--- src/rtl/game_pkg.sv ---
// Shared screen geometry, scheduler FSM states and asteroid direction encoding.
// Direction is stored as a 2-bit two's-complement step so the reset value 0 means "no drift".
package game_pkg;

    localparam int H_RES        = 640;
    localparam int V_RES        = 480;
    localparam int SCREEN_CORDW = 16;

    typedef enum logic [1:0] {
        IDLE   = 2'd0,
        UPDATE = 2'd1,
        SPAWN  = 2'd2,
        DONE   = 2'd3
    } state_e;

    typedef logic [1:0] dx_t;

    localparam dx_t DX_NONE  = 2'b00;
    localparam dx_t DX_RIGHT = 2'b01;
    localparam dx_t DX_LEFT  = 2'b11;

    // Random bits 00 -> left, 10 -> right, 01/11 -> straight down.
    function automatic dx_t dx_decode(input logic [1:0] bits);
        case (bits)
            2'b00:   return DX_LEFT;
            2'b10:   return DX_RIGHT;
            default: return DX_NONE;
        endcase
    endfunction

    function automatic logic [SCREEN_CORDW-1:0] dx_delta(input dx_t dx);
        case (dx)
            DX_LEFT:  return '1;
            DX_RIGHT: return SCREEN_CORDW'(1);
            default:  return '0;
        endcase
    endfunction

endpackage

--- src/rtl/lfsr16.sv ---
// Free-running 16-bit Galois LFSR, polynomial x^16+x^14+x^13+x^11+1.
// Seeded non-zero, so the sequence never reaches the all-zero lock-up state.
module lfsr16 (
    input  logic        clk_pix,
    input  logic        rst,
    output logic [15:0] q
);

    localparam logic [15:0] SEED = 16'hACE1;
    localparam logic [15:0] TAPS = 16'hB400;

    logic [15:0] lfsr_q;
    logic [15:0] lfsr_d;

    always_comb begin
        lfsr_d = {1'b0, lfsr_q[15:1]} ^ (lfsr_q[0] ? TAPS : 16'h0000);
    end

    always_ff @(posedge clk_pix or posedge rst) begin
        if (rst) begin
            lfsr_q <= SEED;
        end else begin
            lfsr_q <= lfsr_d;
        end
    end

    assign q = lfsr_q;

endmodule

--- src/rtl/asteroid_scheduler.sv ---
// Per-frame asteroid slot manager: walks every slot once per frame moving it down,
// retires slots that leave the screen, then spawns into the lowest free slot on a timer.
module asteroid_scheduler #(
    parameter int N_SLOTS        = 8,
    parameter int SPAWN_INTERVAL = 30,
    parameter int DY             = 3,
    parameter int H_RES          = game_pkg::H_RES,
    parameter int V_RES          = game_pkg::V_RES,
    parameter int SCREEN_CORDW   = game_pkg::SCREEN_CORDW
) (
    input  logic                                  clk_pix,
    input  logic                                  rst,
    input  logic                                  frame,
    input  logic                                  en,
    input  logic                                  clear,
    input  logic [N_SLOTS-1:0]                    hit_mask,
    output logic [N_SLOTS-1:0][SCREEN_CORDW-1:0]  ast_x,
    output logic [N_SLOTS-1:0][SCREEN_CORDW-1:0]  ast_y,
    output logic [N_SLOTS-1:0]                    active,
    output logic                                  busy,
    output logic                                  update_done
);

    import game_pkg::*;

    localparam int IDX_W = (N_SLOTS > 1) ? $clog2(N_SLOTS) : 1;
    localparam int TMR_W = $clog2(SPAWN_INTERVAL) + 1;

    localparam logic [TMR_W-1:0]        TMR_RELOAD = TMR_W'(SPAWN_INTERVAL - 1);
    localparam logic [IDX_W-1:0]        IDX_LAST   = IDX_W'(N_SLOTS - 1);
    localparam logic [SCREEN_CORDW-1:0] X_LIM      = SCREEN_CORDW'(H_RES);
    localparam logic [SCREEN_CORDW-1:0] Y_LIM      = SCREEN_CORDW'(V_RES);
    localparam logic [SCREEN_CORDW-1:0] STEP_Y     = SCREEN_CORDW'(DY);
    localparam logic [SCREEN_CORDW-1:0] X_BASE     = SCREEN_CORDW'(64);

    state_e                    state_q, state_d;
    logic [IDX_W-1:0]          idx_q, idx_d;
    logic [TMR_W-1:0]          timer_q, timer_d;
    logic                      do_update;
    logic                      do_spawn;

    logic [15:0]               lfsr_w;
    logic [4:0]                unused_lfsr_bits;
    logic [N_SLOTS-1:0]        active_w;
    logic                      spawn_found;
    logic [IDX_W-1:0]          spawn_sel;
    logic [SCREEN_CORDW-1:0]   spawn_x;
    dx_t                       spawn_dx;

    lfsr16 u_lfsr (
        .clk_pix (clk_pix),
        .rst     (rst),
        .q       (lfsr_w)
    );

    assign unused_lfsr_bits = lfsr_w[15:11];
    assign spawn_x          = SCREEN_CORDW'(lfsr_w[8:0]) + X_BASE;
    assign spawn_dx         = dx_decode(lfsr_w[10:9]);

    // Descending scan so the lowest free index is the last one written.
    always_comb begin
        spawn_found = 1'b0;
        spawn_sel   = '0;
        for (int i = N_SLOTS - 1; i >= 0; i--) begin
            if (!active_w[i]) begin
                spawn_found = 1'b1;
                spawn_sel   = IDX_W'(i);
            end
        end
    end

    always_comb begin
        state_d   = state_q;
        idx_d     = idx_q;
        timer_d   = timer_q;
        do_update = 1'b0;
        do_spawn  = 1'b0;
        case (state_q)
            IDLE: begin
                if (frame && en) begin
                    state_d = UPDATE;
                    idx_d   = '0;
                end
            end
            UPDATE: begin
                do_update = 1'b1;
                if (idx_q == IDX_LAST) begin
                    state_d = SPAWN;
                end else begin
                    idx_d = idx_q + IDX_W'(1);
                end
            end
            SPAWN: begin
                state_d = DONE;
                if (timer_q != '0) begin
                    timer_d = timer_q - TMR_W'(1);
                end else if (spawn_found && !hit_mask[spawn_sel]) begin
                    // A blocked spawn leaves the timer at zero so the next frame retries.
                    do_spawn = 1'b1;
                    timer_d  = TMR_RELOAD;
                end
            end
            DONE: begin
                state_d = IDLE;
            end
            default: begin
                state_d = IDLE;
            end
        endcase
        if (clear) begin
            state_d   = IDLE;
            timer_d   = TMR_RELOAD;
            do_update = 1'b0;
            do_spawn  = 1'b0;
        end
    end

    always_ff @(posedge clk_pix or posedge rst) begin
        if (rst) begin
            state_q <= IDLE;
            idx_q   <= '0;
            timer_q <= TMR_RELOAD;
        end else begin
            state_q <= state_d;
            idx_q   <= idx_d;
            timer_q <= timer_d;
        end
    end

    assign busy        = (state_q == UPDATE) || (state_q == SPAWN);
    assign update_done = (state_q == DONE);

    generate
        for (genvar gi = 0; gi < N_SLOTS; gi++) begin : g_slot
            logic [SCREEN_CORDW-1:0] x_q, x_d, y_q, y_d;
            logic [SCREEN_CORDW-1:0] x_step, y_step;
            dx_t                     dx_q, dx_d;
            logic                    act_q, act_d;
            logic                    sel_upd, sel_spawn;

            assign x_step    = x_q + dx_delta(dx_q);
            assign y_step    = y_q + STEP_Y;
            assign sel_upd   = do_update && (idx_q == IDX_W'(gi)) && act_q;
            assign sel_spawn = do_spawn && (spawn_sel == IDX_W'(gi));

            // Priority, lowest to highest: move, spawn, hit, clear.
            always_comb begin
                x_d   = x_q;
                y_d   = y_q;
                dx_d  = dx_q;
                act_d = act_q;
                if (sel_upd) begin
                    x_d = x_step;
                    y_d = y_step;
                    if ((y_step >= Y_LIM) || (x_step >= X_LIM)) begin
                        act_d = 1'b0;
                    end
                end
                if (sel_spawn) begin
                    x_d   = spawn_x;
                    y_d   = '0;
                    dx_d  = spawn_dx;
                    act_d = 1'b1;
                end
                if (hit_mask[gi]) begin
                    x_d   = x_q;
                    y_d   = y_q;
                    dx_d  = dx_q;
                    act_d = 1'b0;
                end
                if (clear) begin
                    act_d = 1'b0;
                end
            end

            always_ff @(posedge clk_pix or posedge rst) begin
                if (rst) begin
                    x_q   <= '0;
                    y_q   <= '0;
                    dx_q  <= DX_NONE;
                    act_q <= 1'b0;
                end else begin
                    x_q   <= x_d;
                    y_q   <= y_d;
                    dx_q  <= dx_d;
                    act_q <= act_d;
                end
            end

            assign ast_x[gi]    = x_q;
            assign ast_y[gi]    = y_q;
            assign active_w[gi] = act_q;
        end
    endgenerate

    assign active = active_w;

endmodule
--- config.mk ---
export PLATFORM = asap7
export DESIGN_NAME = asteroid_scheduler
export DESIGN_NICKNAME = d
export VERILOG_FILES = /design/src/rtl/game_pkg.sv /design/src/rtl/lfsr16.sv /design/src/rtl/asteroid_scheduler.sv
export SDC_FILE = /design/constraint.sdc
export NUM_CORES = 1
export LEC_CHECK = 0
export ABC_AREA = 0
export BUFFER_PORTS_ARGS = -buffer_cell BUFx4_ASAP7_75t_R
export CORE_AREA = 1 1 24.9 25.1
export CORNER = BC
export DETAILED_ROUTE_END_ITERATION = 7
export DIE_AREA = 0 0 25.9 26.1
export PLACE_DENSITY = 0.79
export SYNTH_ARGS = -nofsm -noshare
export SYNTH_HDL_FRONTEND = slang
export SYNTH_SLANG_ARGS = --single-unit
--- constraint.sdc ---
# times in ps, capacitances in fF
create_clock -name clk_pix -period 1250 [get_ports clk_pix]
set_input_delay 250 -clock clk_pix [delete_from_list [all_inputs] [get_ports clk_pix]]
set_output_delay 250 -clock clk_pix [all_outputs]
set_load 0.5 [all_outputs]
## Word-level counts from Yosys, hierarchy flattened

Index checks and enable logic that the tools add are counted.

| operators by class | value |
|---|---|
| bitwise operators | 9 |
| multiplexer cells | 117 |
| equal/unequal tests | 38 |
| magnitude comparators | 17 |
| $add $sub $neg | 19 |
| reduce and logical (&&, ||, !) cells | 95 |

Operator list:

| kind | count |
|---|---|
| 16-bit 2-to-1 mux | 33 |
| 16-bit one-hot mux with 2 select lines | 8 |
| 16-bit adder | 8 |
| 16-bit by 2-bit adder with 16-bit output (second input constant) | 8 |
| 16-bit by 10-bit greater-or-equal comparator with 1-bit output (second input constant) | 8 |
| 16-bit by 9-bit greater-or-equal comparator with 1-bit output (second input constant) | 8 |
| 4-bit nonzero test | 16 |
| 1-bit 2-to-1 mux | 55 |
| 2-bit AND reduction | 26 |
| 3-bit 2-to-1 mux | 10 |
| 1-bit logical AND | 26 |
| 3-bit == test (second input constant) | 8 |
| 6-bit 2-to-1 mux | 4 |
| 2-bit == test (second input constant) | 11 |
| 2-bit nonzero test | 10 |
| 2-bit by 1-bit == test with 1-bit output (second input constant) | 9 |
| 15-bit by 16-bit bitwise XOR with 16-bit output | 1 |
| 3-bit by 2-bit == test with 1-bit output (second input constant) | 4 |
| 9-bit by 7-bit adder with 10-bit output (second input constant) | 1 |
| 1-bit logical OR | 9 |
| 1-bit inverter | 8 |
| 2-bit one-hot mux with 4 select lines | 1 |
| 3-bit by 1-bit == test with 1-bit output (second input constant) | 2 |
| 3-bit logical NOT | 2 |
| 15 further kinds | 19 |

| storage, ports and cells | value |
|---|---|
| output and inout bits | 266 |
| bits of input ports | 13 |
| register bits | 307 |

## Longest topological paths before layout

Gate-level depths: netlist of the first run.

| logic depth | value |
|---|---|
| depth after elaboration | 20 |
| mapped depth | 15 |
| mapped depth without buffers | 13 |

## Cells and area by module

A second synthesis of the first run with hierarchy kept.

| unflattened totals | value |
|---|---|
| cell total of the unflattened synthesis | 2694 |
| area total of the unflattened synthesis | 338.635 um2 |

By module, submodules not included:

| module | seq. area each (um2) | cells each | area each (um2) | times used |
|---|---|---|---|---|
| asteroid_scheduler | 110.312 | 2644 | 330.310 | 1 |
| lfsr16 | 6.065 | 50 | 8.325 | 1 |

## Least setup slack after synthesis of the first run

OpenSTA, ideal clock, no wires.

| timing path | value |
|---|---|
| path kind | in2reg |
| from | input hit_mask[2] |
| to | register g_slot[0].y_q[9] |
| buffers on the path | 2 |
| stages on the path | 11 |
| path slack | 747.3 ps |
| data arrival time | 488.1 ps |
| data required time | 1235.4 ps |
| cells stage by stage | BUFx2 -> INVx1 -> AOI21x1 -> OA21x2 -> OR3x1 -> OR2x2 -> OR4x1 -> BUFx3 -> AOI21x1 -> AND4x1 -> AO21x2 |

| on the way | value |
|---|---|
| cells in the longest elaborated chain, start to end | 11 |

Ends and longest elaborated chain:

| item | RTL line | text |
|---|---|---|
| from (decl) | asteroid_scheduler.sv:16 | `input logic [N_SLOTS-1:0] hit_mask,` |
| 1-bit binary-select mux with 3-bit select * | asteroid_scheduler.sv:97 | `end else if (spawn_found && !hit_mask[spawn_sel]) begin` |
| 1-bit 2-to-1 mux (implied by the code) * | asteroid_scheduler.sv:97 |  |
| 1-bit logical NOT * | asteroid_scheduler.sv:97 |  |
| 1-bit logical AND * | asteroid_scheduler.sv:97 |  |
| 1-bit 2-to-1 mux * | asteroid_scheduler.sv:97 |  |
| 1-bit 2-to-1 mux * | asteroid_scheduler.sv:95 | `if (timer_q != '0) begin` |
| 1-bit 2-to-1 mux * | asteroid_scheduler.sv:78 | `case (state_q)` |
| 1-bit 2-to-1 mux * | asteroid_scheduler.sv:110 | `if (clear) begin` |
| 1-bit logical AND * | asteroid_scheduler.sv:144 | `assign sel_spawn = do_spawn && (spawn_sel == IDX_W'(gi));` |
| 2-bit nonzero test (no line) | n/a |  |
| 2-bit AND reduction (no line) | n/a |  |
| to (signal assigned) | asteroid_scheduler.sv:184 | `y_q <= y_d;` |
| to (decl) | asteroid_scheduler.sv:135 | `logic [SCREEN_CORDW-1:0] x_q, x_d, y_q, y_d;` |

Every way passes the cells marked *; elsewhere a longest branch is shown, timed or not. The select of a mux whose other input is x is not followed.
A chain may end at the register's enable or synchronous reset.

## Worst setup path after layout of the first run

| timing path | value |
|---|---|
| from | input hit_mask[2] |
| to | register g_slot[3].x_q[15] |

| on the way | value |
|---|---|
| cells in the longest elaborated chain, start to end | 11 |

Ends and longest elaborated chain:

| item | RTL line | text |
|---|---|---|
| 1-bit binary-select mux with 3-bit select * | asteroid_scheduler.sv:97 |  |
| 1-bit 2-to-1 mux (implied by the code) * | asteroid_scheduler.sv:97 |  |
| 1-bit logical NOT * | asteroid_scheduler.sv:97 |  |
| 1-bit logical AND * | asteroid_scheduler.sv:97 |  |
| 1-bit 2-to-1 mux * | asteroid_scheduler.sv:97 |  |
| 1-bit 2-to-1 mux * | asteroid_scheduler.sv:95 |  |
| 1-bit 2-to-1 mux * | asteroid_scheduler.sv:78 |  |
| 1-bit 2-to-1 mux * | asteroid_scheduler.sv:110 |  |
| 1-bit logical AND * | asteroid_scheduler.sv:144 |  |
| 2-bit nonzero test (no line) | n/a |  |
| 2-bit AND reduction (no line) | n/a |  |
| to (signal assigned) | asteroid_scheduler.sv:178 | `x_q <= '0;` |
| to (signal assigned) | asteroid_scheduler.sv:183 | `x_q <= x_d;` |
| to (decl) | asteroid_scheduler.sv:135 |  |

Marked as above.

==> out/results.ini, run 1 <==
[drt]
viasPerCell = 8.42
drtPass1Iterations = 4
wl_mm = 8.28
dr_total_vias = 27800
drt_iter0_drc = 764
wl_m3_mm = 4.19
drtAntennaViolNets = 0
route.m4.wl_mm = 1.08
drc = 0
wl_m2_mm = 2.77
wl_per_cell_um = 2.51

[global_route]
grt_max_degree = 86
grt_pass1_wl_mm = 12.7
first_global_vias = 24300
track_usage_pct = 14.2
grt_overflow = 0

[sta]
fmaxAchievable_ghz = 1.71
finalSetupViolCount = 0
fin_crit_sh_pct = 46.7
worstMarginPinSlew_ps = 233
hold_viol_final = 0
drv_slew = 0
rsz0062_at_grt = no
fin_crit_ps = 584
timing.setup.tns_ps = 0
slew_headroom_pct = 27.2
fin_worst_skew_ps = 8.61
timing.final.ws_setup_ps = 666

[yosys]
yosys.area.top_type_share_pct = 34.5
synth-seq-area-share_pct = 34.5
synth.cell_area_sq_um = 337
yosys-top-cells-area = DFFASRHQNx1 34%, AO21x1 6.6%, XNOR2x2 5.9%
synth_top_area_cell = DFFASRHQNx1
synth_ff_type = DFFASRHQNx1
postSynthCellCount = 2700
ys_ff_latch = 307
avgSynthCellArea_sq_um = 0.125
yosysWarningCount = 1
ys_types = 47
ys_async_sr_fraction_pct = 100

[finish]
fin_area_sq_um = 377
fillCellCount = 3122
drive_gt1_share_pct = 26.2
layout_commonest_cell = INVx1
final_cells = 3301
fin_nets = 3133
area_growth_pct = 11.8
mostFrequentLayoutCells = 394 x INVx1, 307 x DFFASRHQNx1, 307 x TIEHIx1
antenna_cells = 0

[job]
maxCapViolCount = 0

[setup_path]
reg2reg_depth = 12
cp-end-kind = register
r2r_slack_ps = 768
r2r-start = g_slot[0].dx_q[0]
crit_type = in -> reg
arrival_ps = 635
worstSetupStartpointType = input port
critPathMaxFanout = 42
r2r-end = g_slot[0].act_q
crit_required_ps = 1301

[clock_tree]
h-tree-depth = 1
cts_root_buf = BUFx8
numCtsBuffers = 18
clk_latency_ps = 70
cts-resized-gates = 0
cts.sinks = 307
clkTransAtPathRegs_ps = 16
hold_buffers = 0
clockBufferDepth = 3
cts_tree = built
postCtsSetupBuffers = 0

[floorplan]
rows = 88
dieHeight_um = 26.1
pin_count = 279
die_area_sq_um = 676
initial_core_util_pct = 59.5
fp.coreArea_sq_um = 567
die_w_um = 25.9

[power_and_ir_drop]
power_mw = 0.673
p_leak_nw = 228
power.density_mw_per_mm2 = 1790
peakVddDrop_uv = 1070

[min_path]
hold_start = u_lfsr.q[15]
min_path_type = reg -> reg
hold_end = u_lfsr.q[14]
min_path_cells = 1

[placed_design]
dp.final_hpwl_mm = 6.00
placed_cell_area_sq_um = 370
place_congestion = 0.616
pre_cts_slack_ps = 610
place_inst = 3268
io_buffer_count = 278

[outcome]
status = finished, final reports clean

==> how the worst max path moves through the flow <==
stage	startpoint	end	slack (ps)	depth (start not counted)
6_report	hit_mask[2]	g_slot[3].x_q[15]	666	10
5_1_grt	hit_mask[2]	g_slot[3].x_q[15]	659	10
4_1_cts	hit_mask[2]	g_slot[3].x_q[15]	679	10
3_5_place_dp	hit_mask[2]	g_slot[3].x_q[15]	610	10
3_3_place_gp	hit_mask[2]	g_slot[3].x_q[15]	615	10
2_1_floorplan	rst	timer_q[0]	195	1
==> where the power goes <==
group / switching [mW] / internal, mW / leakage, nW
sequential: 0.0246 / 0.264 / 34.0
combinational: 0.0532 / 0.0474 / 187
clock: 0.134 / 0.150 / 6.70
total: 0.211 / 0.462 / 228
==> synthesized netlist by cell type, types with 2 or more instances <==
| cell | count |
|---|---|
| INVx1 | 395 |
| DFFASRHQNx1 | 307 |
| AO21x1 | 256 |
| OR3x1 | 191 |
| BUFx2 | 180 |
| OA21x2 | 167 |
| AND3x1 | 149 |
| XNOR2x2 | 125 |
| NOR2x1 | 104 |
| OR4x1 | 99 |
| NAND2x1 | 94 |
| OAI21x1 | 79 |
| OA211x2 | 69 |
| AOI21x1 | 66 |
| AND4x1 | 64 |
| OR2x2 | 53 |
| AND2x2 | 45 |
| OR5x1 | 40 |
| AO32x1 | 36 |
| AND5x1 | 33 |
| OAI22x1 | 31 |
| AO22x1 | 20 |
| AOI211x1 | 8 |
| BUFx3 | 8 |
| FAx1 | 7 |
| XOR2x2 | 7 |
| AO21x2 | 6 |
| AO221x1 | 6 |
| AOI22x1 | 6 |
| BUFx6f | 6 |
| NOR3x1 | 6 |
| OA22x2 | 6 |
| OR3x2 | 5 |
| OR3x4 | 4 |
| BUFx4f | 3 |
| INVx2 | 3 |
| OA31x2 | 3 |
| AO31x2 | 2 |
| NAND3x1 | 2 |
| XNOR2x1 | 2 |
==> sequential cells by signal (all words and copies together), names as in the netlist <==
register and cells:
g_slot.act_q 8, g_slot.dx_q 16, g_slot.x_q 128, g_slot.y_q 128
idx_q 3, state_q 2, timer_q 6, u_lfsr.q 16
==> stage by stage <==
stage	util, %	hold WS, ps
after floorplan	-	30.8
after global placement	65.2	31.1
after detailed placement	65.2	31.9
after CTS	66.4	26.2
after global routing	66.5	27.2
final	66.5	24.7
==> metal layers <==
layer | up-vias | GRT usage (%) | part of all wire, %
M7 | - | 0 | 0
M5 | 0 | 2.54 | 3.0
M4 | 248 | 2.85 | 13
M3 | 2317 | 29.7 | 51
M2 | 15300 | 34.0 | 33
M1 | 9917 | - | -
M6 | 0 | 0 | 0
==> layout make-up <==
cell class	instances	area [sq um]	area share, %
repair buffers	284	29.1	7.73
clock inverters	2	0.160	0.0425
inverters	399	17.6	4.66
well taps	176	5.13	1.36
multi-input cells	1796	188	50.0
tie cells	307	13.4	3.56
clock buffers	30	6.87	1.82
flip-flops and latches	307	116	30.9
==> worst max-delay path, stage by stage <==
cell,delay [ps]
BUFx4,25
INVx1,49
AOI21x1,14
OA21x2,20
OR3x1,27
NOR2x1,40
OAI21x1,82
AO21x1,67
OR3x1,33
OAI21x1,6
==> logic make-up (layout without fill, tap and decap cells) <==
group | Yosys count | after routing | share of synthesized area, %
and+or+nand+nor | 891 | 891 | 24.7
AOI/OAI and AO/OA | 764 | 764 | 24.3
buffers and inverters | 596 | 715 | 9.65
DFF | 307 | 307 | 34.5
xor gates and xnor gates | 134 | 134 | 6.38
adders and majority gates | 7 | 7 | 0.424
other | 1 | 307 | 0.0130
No activity file was read; power rests on OpenSTA's default activity.
==> run 2, diff against run 1 <==
==> constraint.sdc (replaced) <==
# times in ps, capacitances in fF
create_clock -name clk_pix -period 560 [get_ports clk_pix]
set_input_delay 112 -clock clk_pix [delete_from_list [all_inputs] [get_ports clk_pix]]
set_output_delay 112 -clock clk_pix [all_outputs]
set_load 0.5 [all_outputs]
==> out/results.ini, run 2 (synthesized netlist as in run 1, its figures left out) <==
[sta]
worstMarginPinSlew_ps = 171
fin_worst_skew_ps = 8.62
fin_crit_ps = 454
drv_slew = 0
slew_headroom_pct = 46.6
finalSetupViolCount = 0
timing.setup.tns_ps = 0
hold_viol_final = 0
hold_slack_ps = 21.7
fmaxAchievable_ghz = 2.20
fin_crit_sh_pct = 81.2
rsz0062_at_grt = no
timing.final.ws_setup_ps = 106

[finish]
area_growth_pct = 12.3
final_cells = 3312
fin_nets = 3144
multi_input_area_sq_um = 188
fillCellCount = 3055
mostFrequentLayoutCells = 394 x INVx1, 307 x DFFASRHQNx1, 307 x TIEHIx1
seq_area_sq_um = 116
antenna_cells = 0
reg.largest.list = g_slot.x_q (128), g_slot.y_q (128)
layout_commonest_cell = INVx1
drive_gt1_share_pct = 26.4

[placed_design]
dp.final_hpwl_mm = 6.08
place_congestion = 0.632
io_buffer_count = 278
pre_cts_slack_ps = 118
place_inst = 3279

[setup_path]
max_stage_delay_ps = 63
cpMostUsedCell = OR4x1
path_cells = NOR2x1 -> INVx2 -> FAx1 -> INVx1 -> OR4x1 -> OR5x1 -> AO22x1 -> OR4x1 -> OA21x2 -> XNOR2x2 -> AND4x1 -> AND5x1 -> OR3x1
crit_slowest_cell = DFFASRHQNx1
crit_required_ps = 613
crit_type = reg -> reg
reg2reg_depth = 13
arrival_ps = 508
critPathMaxFanout = 19
worstSetupStartpointType = register
cp-end-kind = register

[min_path]
min_path_cells = 1
min_path_type = reg -> reg

[floorplan]
rows = 88
die_area_sq_um = 676
die_w_um = 25.9
pin_count = 279
initial_core_util_pct = 59.5
dieHeight_um = 26.1
fp.coreArea_sq_um = 567

[clock_tree]
clockBufferDepth = 3
clk_latency_ps = 71
cts_root_buf = BUFx8
numCtsBuffers = 18
h-tree-depth = 1
cts-resized-gates = 0
postCtsSetupBuffers = 0
clkTransAtPathRegs_ps = 21
cts.sinks = 307
hold_buffers = 0
cts_tree = built

[power_and_ir_drop]
power.density_mw_per_mm2 = 4030
clkPwrFrac_pct = 43.1
power_mw = 1.53
p_seq_share_pct = 42.1
peakVddDrop_uv = 2340
swShare_pct = 31.7
power_frac_comb_pct = 14.8
p_leak_nw = 230
p_int_mw = 1.04
p_sw_mw = 0.485

[global_route]
track_usage_pct = 14.4
first_global_vias = 24400
grt_max_degree = 116
grt_overflow = 0
grt_pass1_wl_mm = 12.9

[drt]
wl_mm = 8.35
drtAntennaViolNets = 0
dr_total_vias = 27900
drtPass1Iterations = 6
wl_per_cell_um = 2.52
drc = 0
drt_iter0_drc = 821
viasPerCell = 8.43

[outcome]
status = finished, final reports clean

[job]
maxCapViolCount = 0

[run 2: cell count changes in the layout (fill, tap and decap cells not counted), sizes merged]
cell,previous run,this run
BUF,314,321
CKINVDC,0,2
INV,401,403
[run 2: final timing paths]
check,start,end,slack [ps]
setup / recovery,g_slot[5].dx_q[0],g_slot[5].act_q,106
hold / removal,u_lfsr.q[15],u_lfsr.q[14],22
setup reg to reg,g_slot[5].dx_q[0],g_slot[5].act_q,106
hold reg to reg,u_lfsr.q[15],u_lfsr.q[14],22
max in group asynchronous,rst,u_lfsr.q[7],343
min in group asynchronous,rst,g_slot[7].y_q[14],54
[run 2: worst max-delay path: cells and delay by family, from the launching register on]
kind	cells	cell delay [ps]
and+or+nand+nor	7	223
xor gates and xnor gates	1	21
DFF	1	63
AOI/OAI and AO/OA	2	44
buffers and inverters	2	47
adders and majority gates	1	37
[run 2: power groups by stage]
stage                     registers (mW)  logic, mW  clock network [mW]
after floorplan                    0.630      0.201                   0
after global placement             0.656      0.221                   0
after detailed placement           0.657      0.223                   0
after CTS                          0.644      0.224               0.661
after global routing               0.646      0.237               0.684
final                              0.644      0.226               0.659
[run 2: per-layer routing]
metal  wire [um]  up-vias  track usage [%]
M1             -     9938                -
M2          2750    15300             33.9
M7             0        -                0
M5           241        2             2.54
M4          1160      279             3.48
M3          4190     2387             30.1
M6             0        2                0
[run 2: cell type report]
type / instances / share of cell area (%)
Sequential cell: 307 / 30.7
Clock buffer: 26 / 1.80
Tap cell: 176 / 1.35
Clock inverter: 6 / 0.269
Timing Repair Buffer: 295 / 7.99
Tie cell: 307 / 3.54
Multi-Input combinational cell: 1796 / 49.7
Inverter: 399 / 4.64
[run 2: metrics by stage]
stage	utilization [%]	area, sq um
floorplan	-	351
global placement	65.4	371
detailed placement	65.4	371
CTS	66.8	379
global route	66.8	379
finish	66.8	379
